--- src/rtl/xnor_popcount_accumulator.sv ---
// Binary-neuron stage: each input beat is XNORed with a stored weight chunk and popcounted.
// The counts are summed over CHUNKS beats, then the total and (total > threshold) are held.
module xnor_popcount_accumulator #(
    parameter int INPUTS   = 8,
    parameter int CHUNKS   = 4,
    parameter int ACC_BITS = $clog2(INPUTS * CHUNKS + 1)
) (
    input  logic                clk,
    input  logic                rst_n,
    input  logic                abort,
    input  logic                weight_load,
    input  logic [INPUTS-1:0]   weight_in,
    input  logic                in_valid,
    output logic                in_ready,
    input  logic [INPUTS-1:0]   in_data,
    input  logic [ACC_BITS-1:0] threshold,
    output logic                out_valid,
    input  logic                out_ready,
    output logic                out_bit,
    output logic [ACC_BITS-1:0] out_count
);
    localparam int BEAT_BITS = (CHUNKS > 1) ? $clog2(CHUNKS) : 1;
    localparam int PC_BITS   = $clog2(INPUTS + 1);
    localparam logic [BEAT_BITS-1:0] LAST_BEAT = BEAT_BITS'(CHUNKS - 1);

    typedef enum logic [0:0] {
        ST_ACCUM = 1'b0,
        ST_HOLD  = 1'b1
    } state_t;

    function automatic logic [PC_BITS-1:0] popcount(input logic [INPUTS-1:0] vec);
        logic [PC_BITS-1:0] cnt;
        cnt = {PC_BITS{1'b0}};
        for (int i = 0; i < INPUTS; i++) begin
            cnt = cnt + PC_BITS'(vec[i]);
        end
        return cnt;
    endfunction

    state_t                state_r, state_nxt_s;
    logic [BEAT_BITS-1:0]  beat_r, beat_nxt_s;
    logic [BEAT_BITS-1:0]  wptr_r;
    logic [ACC_BITS-1:0]   acc_r, acc_nxt_s;
    logic                  out_valid_r, out_valid_nxt_s;
    logic                  out_bit_r, out_bit_nxt_s;
    logic [ACC_BITS-1:0]   out_count_r, out_count_nxt_s;
    logic [INPUTS-1:0]     weight_r [CHUNKS];

    logic                  beat_fire_s;
    logic                  wload_fire_s;
    logic [PC_BITS-1:0]    pc_s;
    logic [ACC_BITS-1:0]   sum_s;

    assign in_ready     = (state_r == ST_ACCUM) && !weight_load && !abort;
    assign beat_fire_s  = in_valid && in_ready;
    // Weights may only change between evaluations, never under a partial sum.
    assign wload_fire_s = weight_load && !abort && (state_r == ST_ACCUM) &&
                          (beat_r == {BEAT_BITS{1'b0}});

    assign out_valid = out_valid_r;
    assign out_bit   = out_bit_r;
    assign out_count = out_count_r;

    // Per-beat match count and running total including this beat.
    always_comb begin
        pc_s = popcount(~(in_data ^ weight_r[beat_r]));
        if (beat_r == {BEAT_BITS{1'b0}}) begin
            sum_s = ACC_BITS'(pc_s);
        end else begin
            sum_s = acc_r + ACC_BITS'(pc_s);
        end
    end

    // Next-state and output-register logic; abort dominates everything.
    always_comb begin
        state_nxt_s     = state_r;
        beat_nxt_s      = beat_r;
        acc_nxt_s       = acc_r;
        out_valid_nxt_s = out_valid_r;
        out_bit_nxt_s   = out_bit_r;
        out_count_nxt_s = out_count_r;
        if (abort) begin
            state_nxt_s     = ST_ACCUM;
            beat_nxt_s      = {BEAT_BITS{1'b0}};
            acc_nxt_s       = {ACC_BITS{1'b0}};
            out_valid_nxt_s = 1'b0;
        end else begin
            case (state_r)
                ST_ACCUM: begin
                    if (beat_fire_s) begin
                        if (beat_r == LAST_BEAT) begin
                            state_nxt_s     = ST_HOLD;
                            beat_nxt_s      = {BEAT_BITS{1'b0}};
                            acc_nxt_s       = {ACC_BITS{1'b0}};
                            out_valid_nxt_s = 1'b1;
                            out_bit_nxt_s   = (sum_s > threshold);
                            out_count_nxt_s = sum_s;
                        end else begin
                            beat_nxt_s = beat_r + BEAT_BITS'(1);
                            acc_nxt_s  = sum_s;
                        end
                    end else begin
                        state_nxt_s = ST_ACCUM;
                    end
                end
                ST_HOLD: begin
                    if (out_ready) begin
                        state_nxt_s     = ST_ACCUM;
                        out_valid_nxt_s = 1'b0;
                    end else begin
                        state_nxt_s = ST_HOLD;
                    end
                end
                default: begin
                    state_nxt_s     = ST_ACCUM;
                    beat_nxt_s      = {BEAT_BITS{1'b0}};
                    acc_nxt_s       = {ACC_BITS{1'b0}};
                    out_valid_nxt_s = 1'b0;
                end
            endcase
        end
    end

    // Control and result registers.
    always_ff @(posedge clk or negedge rst_n) begin
        if (!rst_n) begin
            state_r     <= ST_ACCUM;
            beat_r      <= {BEAT_BITS{1'b0}};
            acc_r       <= {ACC_BITS{1'b0}};
            out_valid_r <= 1'b0;
            out_bit_r   <= 1'b0;
            out_count_r <= {ACC_BITS{1'b0}};
        end else begin
            state_r     <= state_nxt_s;
            beat_r      <= beat_nxt_s;
            acc_r       <= acc_nxt_s;
            out_valid_r <= out_valid_nxt_s;
            out_bit_r   <= out_bit_nxt_s;
            out_count_r <= out_count_nxt_s;
        end
    end

    // Weight store with wrapping write pointer.
    always_ff @(posedge clk or negedge rst_n) begin
        if (!rst_n) begin
            wptr_r <= {BEAT_BITS{1'b0}};
            for (int i = 0; i < CHUNKS; i++) begin
                weight_r[i] <= {INPUTS{1'b0}};
            end
        end else if (wload_fire_s) begin
            weight_r[wptr_r] <= weight_in;
            if (wptr_r == LAST_BEAT) begin
                wptr_r <= {BEAT_BITS{1'b0}};
            end else begin
                wptr_r <= wptr_r + BEAT_BITS'(1);
            end
        end else begin
            wptr_r <= wptr_r;
        end
    end

endmodule

--- config.mk ---
export PLATFORM = asap7
export DESIGN_NAME = xnor_popcount_accumulator
export DESIGN_NICKNAME = d
export VERILOG_FILES = /design/src/rtl/xnor_popcount_accumulator.sv
export SDC_FILE = /design/constraint.sdc
export NUM_CORES = 1
export LEC_CHECK = 0
export BUFFER_PORTS_ARGS = -buffer_cell BUFx4_ASAP7_75t_R
export CORE_ASPECT_RATIO = 0.5
export CORE_MARGIN = 1
export CORE_UTILIZATION = 55
export CORNER = BC
export DETAILED_ROUTE_END_ITERATION = 10
export PLACE_DENSITY = 0.76
export SYNTH_ARGS = -nofsm -noshare
export SYNTH_HDL_FRONTEND = slang
export SYNTH_SLANG_ARGS = --single-unit
--- constraint.sdc ---
# times in ps, capacitances in fF
create_clock -name clk -period 1380 [get_ports clk]
set_clock_uncertainty 5 [all_clocks]
set_input_delay 69 -clock clk [delete_from_list [all_inputs] [get_ports clk]]
set_output_delay 69 -clock clk [all_outputs]
set_load 0.5 [all_outputs]
# Word level (Yosys, flattened, before mapping)
# Index checks and enable logic that the tools add are counted.
[classes]
eq_ne = 6
reduce_logical = 14
n_lt_le_gt_ge = 4
n_mux = 26
addsub = 10
bitwise = 6
[op_table]
columns = ["cell", "count"]
rows = [
  ["$bwmux 32", 1],
  ["$mux 6", 5],
  ["$mux 8", 3],
  ["$add 4x1->4", 4],
  ["$bmux 8 s2", 1],
  ["$demux 8 s2", 1],
  ["$mux 2", 5],
  ["$mux 1", 8],
  ["$not 8->8", 1],
  ["$xor 8x8->8", 1],
  ["$logic_and 1x1->1", 7],
  ["$add 6x4->6", 1],
  ["$ge 3x3->1 const B", 2],
  ["$gt 6x6->1", 1],
  ["$ne 3x3->1 const B", 2],
  ["$not 2->3", 2],
  ["$add 2x1->2 const B", 2],
  ["$add 3x1->4", 1],
  ["$eq 2x2->1 const B", 2],
  ["$pmux 1 s2", 2],
  ["$reduce_and 4->1", 1],
  ["$add 2x1->3", 1],
  ["$lt 3x1->1 const B", 1],
  ["$ne 3x2->1 const B", 1],
  ["8 further kinds", 10],
]
[totals]
word_cells = 77
out_inout_bits = 9
regBits = 51

# Depth between registers and ports, before layout
# Gate-level depths: netlist (run 1).
[depth]
depth_word = 19
mapped_depth = 22
depth_no_buf = 20

# Worst setup path after synthesis (run 1)
# Ideal clock, no wire load.
[synth_timing]
kind = "register to register"
from = "reg beat_r[0]"
to = "reg out_bit_r, in the netlist out_bit"
slack_ps = 703.9
required_time_ps = 1369.4
stages_incl_launch_ff = 22
arrival_ps = 665.5
synth_period_minus_slack_ps = 676.1
path_buffers = 2
path_cell_list = "DFFASRHQNx1 BUFx4f BUFx2 NAND2x1 OA211x2 AO21x1 XOR2x2 FAx1 INVx1 FAx1 FAx1 AO21x1 FAx1 FAx1 XOR2x2 NAND2x1 XNOR2x2 MAJx2 OA31x2 AOI211x1 OA211x2 OR3x2"
[synth_via]
elab_chain_len = 16
word_cells_on_any_way = 19
cone_classes = "add/sub: 8; order compare: 1; eq/ne: 1; mux: 4; bitwise: 3; reduce/logical: 2"
[synth_lines]
columns = ["item", "line_no", "text"]
rows = [
  ["start, declared", "41", "logic [BEAT_BITS-1:0] beat_r, beat_nxt_s;"],
  ["start signal, assigned", "128", "beat_r <= {BEAT_BITS{1'b0}};"],
  ["start signal, assigned", "135", "beat_r <= beat_nxt_s;"],
  ["$not 2->3 (not written as such)", "66", "pc_s = popcount(~(in_data ^ weight_r[beat_r]));"],
  ["$bmux 8 s2", "66", ""],
  ["$mux 8 (not written as such) (2 in a row)", "66", ""],
  ["$xor 8x8->8", "66", ""],
  ["$not 8->8", "66", ""],
  ["$add 1x1->2", "35", "cnt = cnt + PC_BITS'(vec[i]);"],
  ["$add 2x1->3", "35", ""],
  ["$add 3x1->4", "35", ""],
  ["$add 4x1->4 (4 in a row)", "35", ""],
  ["$add 6x4->6", "70", "sum_s = acc_r + ACC_BITS'(pc_s);"],
  ["$mux 6", "67", "if (beat_r == {BEAT_BITS{1'b0}}) begin"],
  ["$gt 6x6->1", "96", "out_bit_nxt_s = (sum_s > threshold);"],
  ["end signal, assigned", "138", "out_bit_r <= out_bit_nxt_s;"],
  ["end, declared", "45", "logic out_bit_r, out_bit_nxt_s;"],
]
# Parallel ways exist; a longest one is shown, timed or not. The select of a mux whose other input is x is not followed.
# A chain may end at the register's enable or synchronous reset.

# Worst setup path in the final report (run 1)
# Same ends and word-level chain as after synthesis.

==> results of run 1 <==
## layer usage
layer	vias to the layer above	part of all wire (%)	global-route usage [%]
M1	1181	-	-
M2	1702	39	19.5
M3	173	48	16.8
M4	26	9.6	2.79
M5	0	2.8	2.35
M6	0	0	0
M7	-	0	0
## path summary, 6_finish.rpt
| check | startpoint | end | slack, ps | cells after the start |
|---|---|---|---|---|
| worst max-delay path | beat_r[0] | out_bit | 583 | 19 |
| worst min-delay path | rst_n | weight_r[6] | 30 | 1 |
| worst max register to register | beat_r[0] | out_bit | 583 | 19 |
| worst min register to register | acc_r[5] | acc_r[5] | 38 | 1 |
| max in group asynchronous | rst_n | acc_r[3] | 1310 | 1 |
| min in group clk | weight_in[6] | weight_r[14] | 36 | 2 |
## flip-flops by register name, summed over array words and instances, names as in the netlist
signal	cells
weight_r	32
out_bit	1
state_r	1
acc_r	6
out_valid	1
wptr_r	2
beat_r	2
out_count	6
## logic make-up after synthesis
| kind of cell | after synthesis | synth area share, % |
|---|---|---|
| XOR/XNOR | 18 | 6.31 |
| flip-flops | 51 | 42.0 |
| other | 1 | 0.0951 |
| buffers and inverters | 51 | 6.18 |
| AND/OR/NAND/NOR | 99 | 19.0 |
| adder cells (fa/ha/maj) | 7 | 2.79 |
| AO/OA/AOI/OAI | 102 | 23.6 |
## through the flow
step	hold WS, ps	utilization (%)	area (um^2)
3_5_place_dp	38.2	64.7	51.8
3_3_place_gp	37.8	64.7	51.8
5_1_grt	32.1	65.9	52.8
4_1_cts	33.7	65.9	52.8
6_report	30.2	65.9	52.8
2_1_floorplan	36.2	-	48.2
## final cells by class
class | instances | area (um^2)
repair buffers | 36 | 3.67
well taps | 46 | 1.34
fillers | 427 | 27.3
tie cells | 51 | 2.23
inverters | 33 | 1.49
clock inverters | 2 | 0.394
multi-input cells | 226 | 23.8
clock buffers | 6 | 0.583
flip-flops and latches | 51 | 19.3
## placed cells by master (no fill, tap or decap), types with 2 or more instances in the layout
| master | Yosys | routed |
|---|---|---|
| OR2x2 | 14 | 14 |
| AOI21x1 | 4 | 4 |
| FAx1 | 5 | 5 |
| AND2x2 | 3 | 3 |
| XOR2x2 | 9 | 9 |
| XNOR2x2 | 8 | 8 |
| AOI211x1 | 2 | 2 |
| MAJx2 | 2 | 2 |
| OAI22x1 | 6 | 6 |
| NAND2x1 | 22 | 22 |
| AND3x1 | 10 | 10 |
| DFFASRHQNx1 | 51 | 51 |
| OR3x1 | 6 | 6 |
| NOR2x1 | 40 | 40 |
| BUFx4 | 0 | 41 |
| TIEHIx1 | 1 | 51 |
| OAI21x1 | 10 | 10 |
| AO221x1 | 4 | 4 |
| OA211x2 | 14 | 14 |
| INVx1 | 32 | 32 |
| OA21x2 | 3 | 3 |
| AO21x1 | 56 | 56 |
==> results.cfg, run 1 <==
[status]
status = finished clean

[drt]
drt-pass1-iter-count = 4
viasPerCell = 6.83
ant_nets = 0
num_vias = 3082
wl_m3_um = 397
wl_um = 822
drc = 0
drt_iter0_drc = 96
m4WireLength_um = 79
wl_per_cell_um = 1.82
m2_length_um = 321

[clock_network]
clock_latency_ps = 46
clockRootBuffer = BUFx4
post-cts-setup-buffers = 0
cts_tree = done
ctsLongestPathBuffers = 2
cts.clk_slew.worst_paths_ps = 23
cts_made_buffers = 5
htree_num_levels = 2
clkSinkCount = 51
cts_hold_buf = 0
cts_resized = 0

[floorplanning]
fp-row-count = 23
design.portCount = 37
core_um2 = 80.1
fp.dieW_um = 14.9
die_area_um2 = 126
initial_utilization_pct = 57.4
fp.dieH_um = 8.47

[setup_path]
critPathCaptureType = flip-flop
crit_type = reg2reg
critPathMostFrequentCell = FAx1
path_buf_inv = 2
crit_chain = INVx1 -> OAI21x1 -> AO21x1 -> XOR2x2 -> FAx1 -> INVx1 -> FAx1 -> FAx1 -> AO21x1 -> FAx1 -> FAx1 -> XOR2x2 -> NAND2x1 -> XNOR2x2 -> MAJx2 -> OA31x2 -> AOI211x1 -> OA211x2 -> OR3x2
crit_family = adder cells
worstPathRequired_ps = 1418
crit_path_start_kind = flip-flop
crit_fanout = 31
crit_slowest_cell = DFFASRHQNx1
slowest_delay_ps = 113
cp.arrival_ps = 835

[logic_synthesis]
ys_ff_latch = 51
yosysSeqAreaShare_pct = 42.0
synth.most_common_cell = AO21x1
ys_types = 32
ys.flop_type = DFFASRHQNx1
synth_area_leaders = DFFASRHQNx1 42%, AO21x1 11%, NOR2x1 7.6%
async_reset_ff_share_pct = 100
synth_common_cells = 56 x AO21x1, 51 x DFFASRHQNx1, 40 x NOR2x1
synth_cells = 329
syn_area_um2 = 46.0
synth_top_area_cell = DFFASRHQNx1
avgSynthCellArea_um2 = 0.140
yosys_warnings = 1
synth_top_area_share_pct = 42.0

[timing]
setup_viol = 0
slew_headroom_pct = 43.1
fin_ws_ps = 583
tightest_slew_ps = 182
hold_viol = 0
post-route-period-util_pct = 57.7
fin_setup_tns_ps = 0
post-route-min-period_ps = 797
rsz0062_at_grt = no
max_freq_mhz = 1260
drv_slew = 0

[flow_run]
maxCapViolations = 0

[finish]
area_growth_pct = 14.8
layout-drive-gt1-share_pct = 25.4
fin_nets = 437
diodes = 0
final_cells = 451

[grt]
grtUsageTotal_pct = 8.46
grt_overflow = 0
grt_max_degree = 52
grt_pass1_vias = 2939
grt_first_pass_wirelength_mm = 1.36

[place]
dp.cells = 443
place.port_buffers = 36
gp_congestion = 0.544
place_ws_ps = 583
place_hpwl_um = 597

[worst_hold_path]
hold_class = in2async
Power of run 1 is left out: the tool's default activity adds up to more than one toggle a clock period on the data nets, which glitch-free logic cannot reach.
==> inputs of run 2 (changes only) <==
--- a/config.mk
+++ b/config.mk
@@ -8,10 +8,10 @@
 export BUFFER_PORTS_ARGS = -buffer_cell BUFx4_ASAP7_75t_R
 export CORE_ASPECT_RATIO = 0.5
 export CORE_MARGIN = 1
-export CORE_UTILIZATION = 55
+export CORE_UTILIZATION = 54
 export CORNER = BC
 export DETAILED_ROUTE_END_ITERATION = 10
-export PLACE_DENSITY = 0.76
+export PLACE_DENSITY = 0.78
 export SYNTH_ARGS = -nofsm -noshare
 export SYNTH_HDL_FRONTEND = slang
 export SYNTH_SLANG_ARGS = --single-unit
==> constraint.sdc (replaced) <==
# times in ps, capacitances in fF
create_clock -name clk -period 710 [get_ports clk]
set_clock_uncertainty 5 [all_clocks]
set_input_delay 35.5 -clock clk [delete_from_list [all_inputs] [get_ports clk]]
set_output_delay 35.5 -clock clk [all_outputs]
set_load 0.5 [all_outputs]
==> results.cfg, run 2 (synthesized netlist as in run 1, its figures left out) <==
[setup_path]
critPathMostFrequentCell = FAx1
slowest_delay_ps = 76
path_buf_inv = 3
worstPathRequired_ps = 747
crit_path_start_kind = flip-flop
crit_family = adder cells
critPathCaptureType = flip-flop
crit_slowest_cell = FAx1
crit_chain = INVx1 -> OAI21x1 -> AO21x1 -> XOR2x2 -> FAx1 -> INVx1 -> FAx1 -> FAx1 -> AO21x1 -> FAx1 -> BUFx3 -> FAx1 -> XOR2x2 -> NAND2x1 -> XNOR2x2 -> MAJx2 -> OA31x2 -> AOI211x1 -> OA211x2 -> OR3x2
crit_fanout = 12
cp.arrival_ps = 695
crit_type = reg2reg

[finish]
diodes = 0
largest_register = weight_r
area_growth_pct = 15.3
largest_reg_flops = 32
final_common_cell = AO21x1
layout-drive-gt1-share_pct = 26.3
fin_nets = 442
utilization_pct = 65.6
nFillCells = 441
final_cell_mix = 56 x AO21x1, 51 x DFFASRHQNx1, 51 x TIEHIx1

[grt]
grt_overflow = 0
grt_pass1_vias = 2977
grt_first_pass_wirelength_mm = 1.39
grt_max_degree = 52
grtUsageTotal_pct = 8.52

[drt]
wl_per_cell_um = 1.84
drt-pass1-iter-count = 4
wl_um = 840
drc = 0
num_vias = 3118
drt_iter0_drc = 95
viasPerCell = 6.84
ant_nets = 0

[clock_network]
cts_tree = done
clock_latency_ps = 46
htree_num_levels = 2
cts_resized = 0
cts.clk_slew.worst_paths_ps = 24
ctsLongestPathBuffers = 2
cts_made_buffers = 5
clockRootBuffer = BUFx4
clkSinkCount = 51

[timing]
post-route-min-period_ps = 658
tightest_slew_ps = 116
rsz0062_at_grt = no
post-route-period-util_pct = 92.7
fin_setup_tns_ps = 0
setup_viol = 0
slew_headroom_pct = 63.9
drv_slew = 0
max_freq_mhz = 1520
hold_slack_ps = 2.52
hold_viol = 0

[floorplanning]
core_um2 = 80.8
fp-row-count = 23
design.portCount = 37
initial_utilization_pct = 56.9
fp.dieW_um = 15.1
fp.dieH_um = 8.53
die_area_um2 = 128

[status]
status = finished clean

[place]
place.port_buffers = 36
place_hpwl_um = 617
gp_congestion = 0.531

[flow_run]
maxCapViolations = 0

[worst_hold_path]
hold_class = in2reg
run 2: cell types whose count changed in the layout (fill, tap and decap cells not counted), sizes merged:
cell	previous run	this run
BUF	42	47
CKINVDC	1	0
INV	34	35
run 2: worst paths after layout:
| kind | endpoint | slack, ps | cells after the start | start |
|---|---|---|---|---|
| min reg2reg | acc_r[5] | 39 | 1 | acc_r[5] |
| max in group asynchronous | out_count[3] | 666 | 2 | rst_n |
| max reg2reg | out_bit | 52 | 20 | beat_r[0] |
| max | out_bit | 52 | 20 | beat_r[0] |
| min | weight_r[21] | 3 | 2 | weight_in[5] |
| min in group asynchronous | weight_r[6] | 10 | 2 | rst_n |
run 2: stage by stage:
stage | setup slack [ps] | instance area [um^2] | instances
after floorplan | 33.9 | 48.2 | 379
after global placement | 75.2 | 52.2 | 447
after detailed placement | 54.0 | 52.2 | 447
after CTS | 52.2 | 53.0 | 456
after global routing | 23.4 | 53.0 | 456
final | 51.8 | 53.0 | 456
run 2: area by class of cell:
class                   count  area [um^2]  area share (%)
flip-flops and latches     51         19.3            36.4
multi-input cells         226         23.8            44.8
tie cells                  51         2.23            4.21
inverters                  33         1.49            2.80
repair buffers             41         4.10            7.72
well taps                  46         1.34            2.53
clock buffers               6        0.583            1.10
clock inverters             2        0.190           0.357
run 2: per-layer routing:
layer,global-route usage [%],routed length [um],share of wire [%],vias up
M7,0,0,0,-
M6,0,0,0,0
M5,2.64,29,3.5,0
M4,2.38,75,8.9,31
M3,16.7,397,47,163
M2,20.0,337,40,1733
M1,-,-,-,1191
run 2: what timing repair did:
action,CTS,global route
endpoints found under the hold margin,2,0
setup buffers,0,0
hold buffers,1,0
Power of run 2 is left out for the same reason.
==> inputs of run 3 (changes only) <==
--- a/config.mk
+++ b/config.mk
@@ -11,6 +11,7 @@
 export CORE_UTILIZATION = 54
 export CORNER = BC
 export DETAILED_ROUTE_END_ITERATION = 10
+export HOLD_SLACK_MARGIN = 3.0
 export PLACE_DENSITY = 0.78
 export SYNTH_ARGS = -nofsm -noshare
 export SYNTH_HDL_FRONTEND = slang
==> results.cfg, run 3 (synthesized netlist as in run 1, its figures left out) <==
[grt]
grt_overflow = 0
grtUsageTotal_pct = 8.54
grt_first_pass_wirelength_mm = 1.39
grt_max_degree = 52
grt_pass1_vias = 2986

[finish]
final_common_cell = AO21x1
final_cell_mix = 56 x AO21x1, 51 x DFFASRHQNx1, 51 x TIEHIx1
diodes = 0
largest_register = weight_r
area_growth_pct = 16.6
regArea_um2 = 19.3
multi_input_area_um2 = 23.8
layout-drive-gt1-share_pct = 27.8
nFillCells = 435
fin_nets = 450
largest_reg_flops = 32

[timing]
setup_viol = 0
drv_slew = 0
max_freq_mhz = 1520
rsz0062_at_grt = no
slew_headroom_pct = 64.5
hold_viol = 0
tightest_slew_ps = 114
post-route-min-period_ps = 656
post-route-period-util_pct = 92.4
fin_setup_tns_ps = 0

[clock_network]
clockRootBuffer = BUFx4
post-cts-setup-buffers = 0
cts_resized = 0
cts_tree = done
htree_num_levels = 2
ctsLongestPathBuffers = 2
cts_hold_buf = 8
clkSinkCount = 51
cts_made_buffers = 5
cts.clk_slew.worst_paths_ps = 22
clock_latency_ps = 46

[setup_path]
worstPathRequired_ps = 746
cp.arrival_ps = 692
critPathCaptureType = flip-flop
crit_path_start_kind = flip-flop
crit_chain = INVx1 -> OAI21x1 -> AO21x1 -> XOR2x2 -> FAx1 -> INVx1 -> FAx1 -> FAx1 -> AO21x1 -> FAx1 -> BUFx3 -> FAx1 -> XOR2x2 -> NAND2x1 -> XNOR2x2 -> MAJx2 -> OA31x2 -> AOI211x1 -> OA211x2 -> OR3x2
crit_family = adder cells
reg2reg_from = beat_r[0]
crit_slowest_cell = FAx1
slowest_delay_ps = 76
crit_fanout = 12
crit_type = reg2reg
crit_start = beat_r[0]
path_buf_inv = 3
critPathMostFrequentCell = FAx1
r2r_slack_ps = 54

[drt]
viasPerCell = 6.78
m2_length_um = 331
wl_m3_um = 402
wl_per_cell_um = 1.81
highest_layer = M5
drc = 0
wl_um = 842
num_vias = 3148
m4WireLength_um = 80
drt-pass1-iter-count = 4
ant_nets = 0
drt_iter0_drc = 109

[place]
gp_congestion = 0.531
place_hpwl_um = 617
place.port_buffers = 36

[floorplanning]
design.portCount = 37
fp-row-count = 23
die_area_um2 = 128
core_um2 = 80.8
fp.dieH_um = 8.53
initial_utilization_pct = 56.9
fp.dieW_um = 15.1

[flow_run]
maxCapViolations = 0

[worst_hold_path]
hold_start = abort
hold_class = in2reg

[status]
status = finished clean
[run 3: cell types whose count changed in the layout (fill, tap and decap cells not counted)]
cell   previous run  this run
BUFx2             2        10
[run 3: per-stage QoR]
| step | instances | hold slack, ps | setup WS (ps) | instance area (um^2) | util, % |
|---|---|---|---|---|---|
| global route | 464 | 4.33 | 23.4 | 53.6 | 66.4 |
| detailed placement | 447 | 37.9 | 54.0 | 52.2 | 64.6 |
| global placement | 447 | 38.0 | 75.2 | 52.2 | 64.6 |
| finish | 464 | 6.20 | 53.9 | 53.6 | 66.4 |
| CTS | 463 | 3.08 | 52.2 | 53.6 | 66.3 |
| floorplan | 379 | 13.6 | 33.9 | 48.2 | - |
[run 3: final cells by class]
type	count	share of cell area [%]
clock inverter	2	0.353
tap	46	2.50
multi-input combinational	226	44.3
timing repair buffer	49	8.73
inverter	33	2.77
tie	51	4.16
sequential	51	36.1
clock buffer	6	1.09
[run 3: per-layer routing]
| layer | GRT usage, % | vias to the layer above |
|---|---|---|
| M7 | 0 | - |
| M2 | 20.1 | 1745 |
| M3 | 16.8 | 167 |
| M6 | 0 | 0 |
| M5 | 2.50 | 0 |
| M1 | - | 1207 |
| M4 | 2.41 | 29 |
[run 3: worst paths after layout]
path,endpoint,cells after the start
max,out_bit,20
min,out_valid,3
max reg2reg,out_bit,20
min reg2reg,acc_r[5],1
max in group asynchronous,out_count[0],2
min in group asynchronous,weight_r[6],2
[run 3: worst min-delay path, stage by stage]
cell     delay [ps]
BUFx4            16
AO221x1          13
INVx1             5
Power of run 3 is left out for the same reason.
